File: config.mk
export PLATFORM = ihp-sg13g2
export DESIGN_NAME = halfband_filter_interp
export DESIGN_NICKNAME = d
export VERILOG_FILES = /design/src/rtl/halfband_filter_interp_pkg.sv /design/src/rtl/halfband_interp_mac.sv /design/src/rtl/halfband_filter_interp.sv
export SDC_FILE = /design/constraint.sdc
export NUM_CORES = 1
export LEC_CHECK = 0
export BUFFER_PORTS_ARGS = -buffer_cell sg13g2_buf_2
export CORE_MARGIN = 30
export CORE_UTILIZATION = 50
export CTS_BUF_LIST = sg13g2_buf_16
export DETAILED_ROUTE_END_ITERATION = 10
export GPL_ROUTABILITY_DRIVEN = 0
export PLACE_DENSITY = 0.65
export SETUP_SLACK_MARGIN = 0.1
export SKIP_CTS_REPAIR_TIMING = 1
export SLEW_MARGIN = 20
export SYNTH_ARGS = -nofsm -noshare
export SYNTH_HDL_FRONTEND = slang
export SYNTH_SLANG_ARGS = --single-unit
File: constraint.sdc
create_clock -name clk -period 7.4 [get_ports clk]
set_clock_uncertainty 0.05 [all_clocks]
set_input_delay 1.48 -clock clk [delete_from_list [all_inputs] [get_ports clk]]
set_output_delay 1.48 -clock clk [all_outputs]
set_load 0.02 [all_outputs]
File: src/rtl/halfband_filter_interp_pkg.sv
// rtl/halfband_filter_interp_pkg.sv - shared widths, coefficients, limits and FSM encoding for the halfband interpolator
package halfband_filter_interp_pkg;

  localparam int W     = 18;
  localparam int ACC_W = 37;

  localparam logic signed [W-1:0] H1 = -18'sd9220;
  localparam logic signed [W-1:0] H3 = 18'sd74920;

  localparam logic signed [W-1:0] SAT_MAX = {1'b0, {(W-1){1'b1}}};
  localparam logic signed [W-1:0] SAT_MIN = {1'b1, {(W-1){1'b0}}};

  typedef enum logic [1:0] {
    IDLE  = 2'd0,
    MAC_A = 2'd1,
    MAC_B = 2'd2,
    DONE  = 2'd3
  } state_e;

  // Clip a 2s17 value to 1s17: overflow exactly when the two top bits differ.
  function automatic logic signed [W-1:0] sat_2s17(input logic signed [W:0] v);
    if (v[W] != v[W-1]) begin
      return v[W] ? SAT_MIN : SAT_MAX;
    end
    return v[W-1:0];
  endfunction

endpackage

File: src/rtl/halfband_interp_mac.sv
// rtl/halfband_interp_mac.sv - odd-phase pre-add, shared multiply, accumulate and saturate
module halfband_interp_mac
  import halfband_filter_interp_pkg::*;
(
  input  logic                clk,
  input  logic                rst_n,
  input  state_e              state_i,
  input  logic signed [W-1:0] x0_i,
  input  logic signed [W-1:0] x1_i,
  input  logic signed [W-1:0] x2_i,
  input  logic signed [W-1:0] x3_i,
  output logic signed [W-1:0] odd_o
);

  logic signed [W:0]       pre;
  logic signed [W-1:0]     coef;
  logic signed [ACC_W-1:0] prod;
  logic signed [ACC_W-1:0] acc_d, acc_q;
  logic signed [W-1:0]     odd_d, odd_q;

  // Symmetric taps share one coefficient, so the pair is summed before the multiply.
  always_comb begin
    if (state_i == MAC_B) begin
      pre  = {x1_i[W-1], x1_i} + {x2_i[W-1], x2_i};
      coef = H3;
    end else begin
      pre  = {x0_i[W-1], x0_i} + {x3_i[W-1], x3_i};
      coef = H1;
    end
    prod = ACC_W'(coef) * ACC_W'(pre);
  end

  always_comb begin
    acc_d = acc_q;
    odd_d = odd_q;
    case (state_i)
      MAC_A:   acc_d = prod;
      MAC_B:   acc_d = acc_q + prod;
      DONE:    odd_d = sat_2s17(acc_q[2*W-1:W-1]);
      default: ;
    endcase
  end

  always_ff @(posedge clk or negedge rst_n) begin
    if (!rst_n) begin
      acc_q <= '0;
      odd_q <= '0;
    end else begin
      acc_q <= acc_d;
      odd_q <= odd_d;
    end
  end

  assign odd_o = odd_q;

endmodule

File: src/rtl/halfband_filter_interp.sv
// rtl/halfband_filter_interp.sv - 7-tap halfband interpolate-by-2: delay line, MAC sequencer, phase and output mux
module halfband_filter_interp
  import halfband_filter_interp_pkg::*;
(
  input  logic                clk,
  input  logic                reset,
  input  logic                in_clk_en,
  input  logic                out_clk_en,
  input  logic signed [W-1:0] x_in,
  output logic signed [W-1:0] y,
  output logic                y_valid,
  output logic                err
);

  logic signed [W-1:0] x0_d, x0_q, x1_d, x1_q, x2_d, x2_q, x3_d, x3_q;
  logic signed [W-1:0] y_d, y_q;
  logic signed [W-1:0] odd;
  logic                y_valid_d, y_valid_q;
  logic                err_d, err_q;
  logic                phase_d, phase_q;
  state_e              state_d, state_q;

  halfband_interp_mac u_mac (
    .clk     (clk),
    .rst_n   (reset),
    .state_i (state_q),
    .x0_i    (x0_q),
    .x1_i    (x1_q),
    .x2_i    (x2_q),
    .x3_i    (x3_q),
    .odd_o   (odd)
  );

  always_comb begin
    x0_d      = x0_q;
    x1_d      = x1_q;
    x2_d      = x2_q;
    x3_d      = x3_q;
    y_d       = y_q;
    y_valid_d = 1'b0;
    err_d     = err_q;
    phase_d   = phase_q;
    state_d   = state_q;
    if (in_clk_en) begin
      x0_d      = x_in;
      x1_d      = x0_q;
      x2_d      = x1_q;
      x3_d      = x2_q;
      y_d       = x1_q;
      y_valid_d = 1'b1;
      phase_d   = 1'b1;
      state_d   = MAC_A;
      if (state_q != IDLE || !out_clk_en) err_d = 1'b1;
    end else begin
      case (state_q)
        MAC_A:   state_d = MAC_B;
        MAC_B:   state_d = DONE;
        default: state_d = IDLE;
      endcase
      // An early or repeated odd strobe still emits whatever odd value is held.
      if (out_clk_en) begin
        y_d       = odd;
        y_valid_d = 1'b1;
        phase_d   = 1'b0;
        if (state_q != IDLE || !phase_q) err_d = 1'b1;
      end
    end
  end

  always_ff @(posedge clk or negedge reset) begin
    if (!reset) begin
      x0_q      <= '0;
      x1_q      <= '0;
      x2_q      <= '0;
      x3_q      <= '0;
      y_q       <= '0;
      y_valid_q <= 1'b0;
      err_q     <= 1'b0;
      phase_q   <= 1'b0;
      state_q   <= IDLE;
    end else begin
      x0_q      <= x0_d;
      x1_q      <= x1_d;
      x2_q      <= x2_d;
      x3_q      <= x3_d;
      y_q       <= y_d;
      y_valid_q <= y_valid_d;
      err_q     <= err_d;
      phase_q   <= phase_d;
      state_q   <= state_d;
    end
  end

  assign y       = y_q;
  assign y_valid = y_valid_q;
  assign err     = err_q;

endmodule

* Yosys cells after proc, flatten, opt, wreduce, memory -nomap -nowiden *
Index checks and enable logic that the tools add are counted.

cells by class
  $mul = 1
  $add $sub $neg = 3
  reductions and logical operators = 9
  muxes and demuxes = 20
  eq/ne operators = 5

operator list
  kind                number
  $mux 18             6
  $pmux 37 s2         1
  $add 18x18->19      2
  $add 37x37->37      1
  $mul 18x19->37      1
  $mux 19             1
  $mux 1              10
  $reduce_bool 2->1   4
  $eq 2x2->1 const B  2
  $pmux 2 s2          1
  $reduce_and 3->1    1
  $eq 2x1->1 const B  1
  $logic_not 1->1     2
  $logic_or 1x1->1    2
  $mux 2              1
  $ne 2x1->1 const B  1
  $ne 1x1->1          1

word-level totals
  register bits = 150
  output and inout bits = 20
  logic and storage cells = 49

* Longest topological paths before layout *
Gate-level depths: netlist of the first run.

  depth in word-level cells = 5
  depth in mapped cells = 62
  gate-level depth less buffers = 43

* Hierarchy *
A second synthesis of the first run with hierarchy kept.

unflattened totals
  cell total of the unflattened synthesis = 4272
  area total of the unflattened synthesis = 49419.0 sq um

modules (own cells, without submodules)
  module                  instances  sequential area each (sq um)  area an instance (sq um)  cells an instance
  halfband_interp_mac     1          2547.4                        42393.6                   3988
  halfband_filter_interp  1          4653.9                        7025.4                    284

* Worst setup path after synthesis of the first run *
No wires, ideal clock.

  kind = flip-flop to flip-flop
  start point = register x3_q[0]
  end point = register u_mac.acc_q[35]
  setup time = 0.127 ns
  slack = 0.932 ns
  arrival time = 6.291 ns
  cell stages (with the launch flop) = 57
  period minus slack after synthesis = 6.468 ns
  path through = dfrbpq_1 buf_8 buf_16 a221oi_1 a221oi_1 buf_4 a221oi_1 buf_4 xnor2_1 buf_4 xnor2_1 xnor2_1 mux2_1 buf_8 a221oi_1 or4_1 buf_2 a21oi_1 [... 21 more ...] nand3_1 a21oi_2 inv_2 a221oi_1 buf_2 a21oi_2 o21ai_1 a21o_2 a21oi_2 o21ai_1 a21oi_2 o21ai_1 buf_2 a21oi_2 o21ai_1 mux2_1 and4_1 o21ai_1

between the ends
  word-level cells in the longest chain between the ends = 5

RTL lines
  item                    RTL line                      RTL
  start, declared         halfband_filter_interp.sv:15  logic signed [W-1:0] x0_d, x0_q, x1_d, x1_q, x2_d, x2_q, x3_d, x3_q;
  start signal, assigned  halfband_filter_interp.sv:75  x3_q <= '0;
  start signal, assigned  halfband_filter_interp.sv:85  x3_q <= x3_d;
  $add 18x18->19 *        halfband_interp_mac.sv:27     pre = {x0_i[W-1], x0_i} + {x3_i[W-1], x3_i};
  $mux 19 *               halfband_interp_mac.sv:23     if (state_i == MAC_B) begin
  $mul 18x19->37 *        halfband_interp_mac.sv:30     prod = ACC_W'(coef) * ACC_W'(pre);
  $add 37x37->37          halfband_interp_mac.sv:38     MAC_B: acc_d = acc_q + prod;
  $pmux 37 s2 *           halfband_interp_mac.sv:36     case (state_i)
  end signal, assigned    halfband_interp_mac.sv:46     acc_q <= '0;
  end signal, assigned    halfband_interp_mac.sv:49     acc_q <= acc_d;
  end, declared           halfband_interp_mac.sv:18     logic signed [ACC_W-1:0] acc_d, acc_q;

Every way passes the cells marked *; elsewhere a longest branch is shown, timed or not.
A chain may end at the register's enable or synchronous reset.

* Worst setup path in the final report of the first run *
  start point = register x0_q[2]
  end point = register u_mac.acc_q[35]

between the ends
  word-level cells in the longest chain between the ends = 5

RTL lines
  item                    RTL line                      RTL
  start, declared         halfband_filter_interp.sv:15
  start signal, assigned  halfband_filter_interp.sv:72  x0_q <= '0;
  start signal, assigned  halfband_filter_interp.sv:82  x0_q <= x0_d;
  $add 18x18->19 *        halfband_interp_mac.sv:27
  $mux 19 *               halfband_interp_mac.sv:23
  $mul 18x19->37 *        halfband_interp_mac.sv:30
  $add 37x37->37          halfband_interp_mac.sv:38
  $pmux 37 s2 *           halfband_interp_mac.sv:36

Marks and branches as above.

==> results.md, run 1 <==
- The flow ran to the end, but the final reports show violations.
- The checks that failed: fanout limit.
- The library cell occupying the most area in the post-synthesis netlist is dfrbpq_1.
- The total negative slack for setup checks is 0 ps.
- The largest stage delay on the critical path is 230 ps.
- The first-pass iteration count of the detailed router is 5.
- For this run, the number of standard cells in the final layout without fillers is 4358.
- The maximum fanout along the worst path is 8.
- The area growth from synthesis to layout is 4.75%.
- The relative max-transition margin is 0.809.
- In this run the horizontal extent of the chip is 371 um.
- The average instance in the mapped netlist occupies 11.4 um2.
- Setup repair after global routing could not meet its margin everywhere.
- For this run, the number of Yosys warnings is 1.
- The H-tree was split into 5 levels.
- The routed wire length is 112000 um.
- On the critical path, the stage with the largest delay is an instance of a221oi_1.
- The tap cell count is 0.
- The initial utilization of the core area, before any placement, comes to 0.502.
- The placement row count is between 80 and 90.
- Dividing the detail-routed wire length by the instance count gives roughly 26 um.
- The die covers 137000 um2.
- In this run the tool buffered the top-level ports with 41 buffer cells.
- Sorting the synthesized cells by area gives the leading types as dfrbpq_1, xnor2_1, o21ai_1.
- The core region is between 90000 and 100000 um2.
- The via count normalized by instance count is around 6.5.
- The initial antenna violation count is 0.
- The time the worst path needs with I/O delays and setup is between 7000 and 8000 ps.
- Entering global routing, the biggest net connects 17 pins.
- Clock tree synthesis found a total of 147 sinks.
- The final-layout fill cell count is about 5900.
- The final net count is about 4400.
- The top cell type's share of synthesized area is 0.149.
- The via count of the first global-routing pass is 26800.
- The number of pins with negative max-slew slack in the final report is 0.
- After synthesis the netlist holds a flip-flop and latch count of 147.
- Across the whole layout, storage elements account for ~7200 um2.
- For this block, the initial DRC count from the detailed router was 1697.
- The post-synthesis sequential area ratio is 0.149.
- The wire length of the first global-routing pass is around 170000 um.
- In this run the clock root is driven by a buf_16.
- The classification of the worst setup path is flip-flop to flip-flop.
- For this run, the top clock speed supported by timing is between 100 and 150 MHz.
- The most used flip-flop cell after synthesis is dfrbpq_1.
- After detailed routing, the number of remaining DRC violations is 0.
- The total CTS buffers is a little under 50.
- The final-report hold violation count is 0.
- The total of max-cap violations is 0.
- The number of max-fanout violations in the final report is 1.
- Counting distinct cell types in the post-synthesis netlist gives 40.
- The category of the worst setup path launch point is a flip-flop.
- Dividing the final minimum period by the clock period gives 0.953.
- The number of nets still failing antenna checks after routing is 0.
- The global-route congestion overflow total is 0.
- The detailed router placed ~28000 vias in this run.
- After synthesis, the most frequently instantiated cells are o21ai_1, nand2_1, a21oi_1.
- The endpoint type of the worst setup path is a flip-flop.
- The net count after synthesis is 4264.
- TritonCTS built the clock tree.
- The clock reaches the later pin of the worst-skew pair after ~320 ps.
- In this run, placement finished with an instance count of 4064.
- The fraction of layout instances using a drive strength above 1 is 0.0695.
- The detailed placement HPWL is about 90000 um.
- The cell area after placement is about 46000 um2.
- No sink is reached through more buffers than the 3 on the longest clock path.
- The measured slew at the worst slew-check pin is 480 ps.
- At the worst endpoint, the required time is roughly 7500 ps.
- The number of antenna diodes in the final layout is 0.
- In the final layout, the multi-input gates occupy around 35000 um2.
- At the worst endpoint, the arrival time is 7180 ps.
- The cell area that synthesis handed to floorplanning was just under 50000 um2.
- The clock-pin slew on the worst setup and hold paths is around 20 ps.
- In the post-synthesis netlist, the cell with the most instances is o21ai_1.
- Among the stages of the critical path, the cell type that occurs most often is o21ai_1.
- After routing the design area is between 50000 and 60000 um2.
- Synthesis handed over a netlist of 4242 instances.
- The I/O pin total is 42.
- The total global-route track usage is 0.102.
- The worst min-delay path class is flip-flop to flip-flop.
- Setup violations remaining at the end of the flow were counted as 0.
- The height of the die is 371 um.
==> per-stage QoR <==
stage / setup slack (ps) / hold slack (ps) / utilization
after CTS: -172 / 231 / 0.502
after global routing: -116 / 244 / 0.526
after floorplan: 932 / 211 / -
final: 349 / 229 / 0.526
after detailed placement: -192 / 226 / 0.478
after global placement: -75.3 / 221 / 0.478
==> metal layers <==
layer | global-route usage | up-vias | wire length [um]
Metal1 | - | 14600 | -
Metal2 | 0.223 | 13000 | 51500
Metal3 | 0.185 | 879 | 54400
Metal4 | 0.00180 | 31 | 5410
Metal5 | 0.0000988 | - | 301
==> final cells by class <==
cell class	count	share of cell area
Multi-Input combinational cell	3384	0.697
Inverter	134	0.0148
Clock buffer	49	0.0440
Sequential cell	147	0.143
Clock inverter	13	0.00140
Timing Repair Buffer	631	0.0999
==> worst max-delay path, delay by kind of cell (launching register included) <==
kind            cells  cell delay (ps)
xor+xnor            4              470
simple gates        8             1020
flops               1              190
buf+inv             7              830
compound gates     28             3920
mux                 2              400
==> final timing paths <==
check / startpoint / endpoint / slack, ps / cells past startpoint
min in group asynchronous: reset / x0_q[17]$_DFFE_PN0P_ / 1330 / 1
max: x0_q[2]$_DFFE_PN0P_ / u_mac.acc_q[35]$_DFFE_PN0P_ / 350 / 49
max in group asynchronous: reset / u_mac.odd_o[0]$_DFFE_PN0P_ / 4610 / 6
min: err$_DFFE_PN0P_ / err$_DFFE_PN0P_ / 230 / 1
min reg2reg: err$_DFFE_PN0P_ / err$_DFFE_PN0P_ / 230 / 1
max reg2reg: x0_q[2]$_DFFE_PN0P_ / u_mac.acc_q[35]$_DFFE_PN0P_ / 350 / 49
==> logic make-up (layout without fill, tap and decap cells) <==
kind of cell,after synthesis,count (layout),share of synthesized area
buffers and inverters,711,827,0.126
muxes,127,127,0.0482
xor gates and xnor gates,496,496,0.149
AOI/OAI and AO/OA,1169,1169,0.244
and+or+nand+nor,1592,1592,0.283
DFF,147,147,0.149
==> layout by cell type, fill, tap and decap left out, types with 37 or more instances in the layout <==
| cell | count |
|---|---|
| a21o_1 | 113 |
| nand2_1 | 442 |
| a21oi_1 | 370 |
| and2_1 | 120 |
| inv_1 | 144 |
| buf_1 | 484 |
| nor2b_1 | 45 |
| a22oi_1 | 79 |
| nand2b_1 | 76 |
| o21ai_1 | 478 |
| buf_2 | 125 |
| or2_1 | 69 |
| xor2_1 | 119 |
| nor3_1 | 109 |
| nor2_1 | 376 |
| xnor2_1 | 377 |
| buf_16 | 49 |
| a221oi_1 | 92 |
| dfrbpq_1 | 137 |
| nand3_1 | 133 |
| and3_1 | 37 |
| mux2_1 | 121 |
==> registers in the layout, summed over array words and instances, names as in the netlist <==
name and cells:
u_mac.acc_q 34, u_mac.odd_o 18, y 18, err 1
y_valid 1, state_q 2, phase_q 1, x3_q 18
x2_q 18, x1_q 18, x0_q 18
Power of run 1 is not shown: default switching activity piles up to over one toggle a cycle in this logic, so the estimate is an artifact.
==> inputs of run 2 (changes only) <==
Settings changed: CORE_UTILIZATION 50 to 53, GPL_TIMING_DRIVEN set to 0, PLACE_DENSITY 0.65 to 0.69.
==> run 2 against run 1 <==
The flow finishes with violations (fanout limit, setup timing). Global-route usage up 2.9 points. Via count up 12%. Final area up 9.5%. First-iteration DRC count up 56%. Cell count up 9.3%. Count of clock-buffer cells in the layout unchanged. Non-clock buffer count up 404. Critical path depth up 12. Critical path type unchanged.
==> results.md, run 2 (synthesized netlist as in run 1, its figures left out) <==
- The clock-pin slew on the worst setup and hold paths is 20 ps.
- The detailed-routed wire length on Metal3 is between 60000 and 70000 um.
- The worst endpoint required time is around 7500 ps.
- Clock tree synthesis inserted a total of between 40 and 50 buffers.
- The dominant cell type by count on the critical path is o21ai_1.
- The via count of the first global-routing pass came to roughly 29000.
- The core area is between 90000 and 100000 um2.
- The highest attainable clock frequency is ~130 MHz.
- The tap cell count is 0.
- Entering global routing, the biggest net connects 17 pins.
- After detailed routing, the average wire length per cell comes to about 29 um.
- The critical path contains buffers and inverters numbering 20 combined.
- The largest stage delay on the critical path is 250 ps.
- The total of max-cap violations is 0.
- The detailed placement HPWL is about 110000 um.
- Setup total negative slack on the finished layout was measured at -32.3 ps.
- In the finished design, the share of the clock period the worst path needs comes to 1.00.
- The smallest setup slack after layout is -32.3 ps.
- The die footprint is approximately 130000 um2.
- The library cell used most frequently in the layout, excluding fill and tap cells, is buf_1.
- The worst register-to-register path ends at u_mac.acc_q[35]$_DFFE_PN0P_.
- The number of nets still failing antenna checks after routing is 0.
- The total global-route track usage is 0.131.
- The number of buffer cells added on primary ports is 39.
- The initial utilization of the core area, before any placement, comes to 0.536.
- Global routing finished with a remaining overflow of 0.
- TritonCTS built the clock tree.
- The worst hold path passes through 2 cells.
- After layout, the minimum clock period comes to about 7400 ps.
- The relative max-transition margin is 0.831.
- Compared with the post-synthesis result, the final layout area differs by 14.7%.
- The slowest library cell on the worst path is a221oi_1.
- CTS built an H-tree with a depth of 5.
- The worst setup path is launched from a flip-flop.
- The classification of the worst setup path is flip-flop to flip-flop.
- The origin of the worst min-delay path is u_mac.odd_o[13]$_DFFE_PN0P_.
- In this run, the number of DRC markers left after iteration 0 of detailed routing was between 2000 and 3000.
- In this design, the largest share of critical-path delay is due to compound AO/OA/AOI/OAI gates.
- The worst register-to-register path begins at x3_q[0]$_DFFE_PN0P_.
- The wire length of the first global-routing pass is approximately 200000 um.
- The fraction of layout instances using a drive strength above 1 is 0.117.
- The initial antenna violation count is 3.
- Using the TritonRoute via totals, the vias-per-cell ratio works out to about 6.7.
- The post-route Metal2 wirelength is around 63000 um.
- The run finished, with violations left.
- For flop-to-flop paths, the worst setup slack is -30 ps.
- The routed wire length on Metal4 is around 14000 um.
- For the worst-skew pair, the clock arrives at the later sink with an insertion delay of about 330 ps.
- The number of placed cells counting well taps is 4490.
- The root cell of the clock tree is buf_16.
- The filler cells instantiated in the layout total a little over 5000.
- The maximum fanout along the worst path is 8.
- The number of failing setup endpoints in the final timing report is 1.
- The floorplan die width is between 300 and 400 um.
- The count of antenna diodes in the layout is 0.
- Counting along the longest clock path gives a buffer depth of 3.
- The flip-flop count of the largest register, all copies and words added is 34.
- The number of cells in the finished layout apart from fillers is roughly 4800.
- 42 I/O pins were placed.
- The endpoint type of the worst setup path is a flip-flop.
- The final reports fail on fanout limit, setup timing.
- In this run the vertical extent of the chip is around 360 um.
- The routed wire length is about 140000 um.
- The arrival time of data at the critical path endpoint is approximately 7600 ps.
- In this run the core area contains a little under 80 standard-cell rows.
- The number of max-fanout violations in the final report is 1.
- The post-route DRC violation count is 0.
- The first-pass iteration count of the detailed router is 6.
- For the worst flop-to-flop path, the logic depth is roughly 60.
- The worst min-delay path class is flip-flop to flip-flop.
- The number of pins with negative max-slew slack in the final report is 0.
- The final-report hold violation count is 0.
- The number of vias after detailed routing is 31900.
- At the pin with the least slew margin, the transition time is 424 ps.
- The top cell types in the final layout, fill and taps aside, are buf_1, o21ai_1, nand2_1.
- The final net count is approximately 4800.
- Setup repair after global routing could not meet its margin everywhere.
- Ranked by flip-flop count, first place goes to u_mac.acc_q.
- The path with the worst hold slack has its endpoint at u_mac.odd_o[13]$_DFFE_PN0P_.
- The post-placement worst setup slack is -2820 ps.
- Clock tree synthesis found a total of roughly 150 sinks.
[run 2: cell types whose count changed in the layout (fill, tap and decap cells not counted), sizes merged]
cell  delta
buf    +404
[run 2: worst max path at each step]
stage	start	end	slack (ps)	depth (start not counted)
after detailed placement	state_q[1]$_DFF_PN0_	u_mac.acc_q[35]$_DFFE_PN0P_	-2820	58
final	x3_q[0]$_DFFE_PN0P_	u_mac.acc_q[35]$_DFFE_PN0P_	-30	61
after global placement	state_q[0]$_DFF_PN0_	u_mac.acc_q[35]$_DFFE_PN0P_	-260	49
after global routing	x0_q[7]$_DFFE_PN0P_	u_mac.acc_q[35]$_DFFE_PN0P_	-410	62
after floorplan	x3_q[0]$_DFFE_PN0P_	u_mac.acc_q[35]$_DFFE_PN0P_	930	56
after CTS	state_q[1]$_DFF_PN0_	u_mac.acc_q[35]$_DFFE_PN0P_	-2850	58
[run 2: area by class of cell]
class	count	area (um2)	share of cell area
Buffer	577	5620	0.101
Clock buffer	49	2220	0.0402
Clock inverter	13	70.8	0.00128
Inverter	134	746	0.0135
Multi-Input combinational cell	3384	35300	0.637
Sequential cell	147	7200	0.130
Timing Repair Buffer	458	4200	0.0760
[run 2: stage by stage]
step | utilization | hold slack (ps) | area [um2]
2_1_floorplan | - | 211 | 48200
3_3_place_gp | 0.540 | 221 | 48600
3_5_place_dp | 0.557 | 227 | 50100
4_1_cts | 0.582 | 232 | 52400
5_1_grt | 0.615 | 250 | 55300
6_report | 0.615 | 230 | 55300
[run 2: worst register-to-register path: cells and delay by family, from the launching register on]
kind | cells | stage delay [ps]
muxes | 2 | 390
buffers and inverters | 20 | 2040
and+or+nand+nor | 8 | 970
DFF | 1 | 170
AOI/OAI and AO/OA | 27 | 3270
xor gates and xnor gates | 4 | 470
[run 2: per-layer routing]
metal	track usage	part of all wire	vias to the layer above
Metal1	-	-	15400
Metal2	0.304	0.45	14600
Metal3	0.214	0.44	1749
Metal4	0.0115	0.097	106
Metal5	0.00295	0.0096	-
Power of run 2 is left out for the same reason.
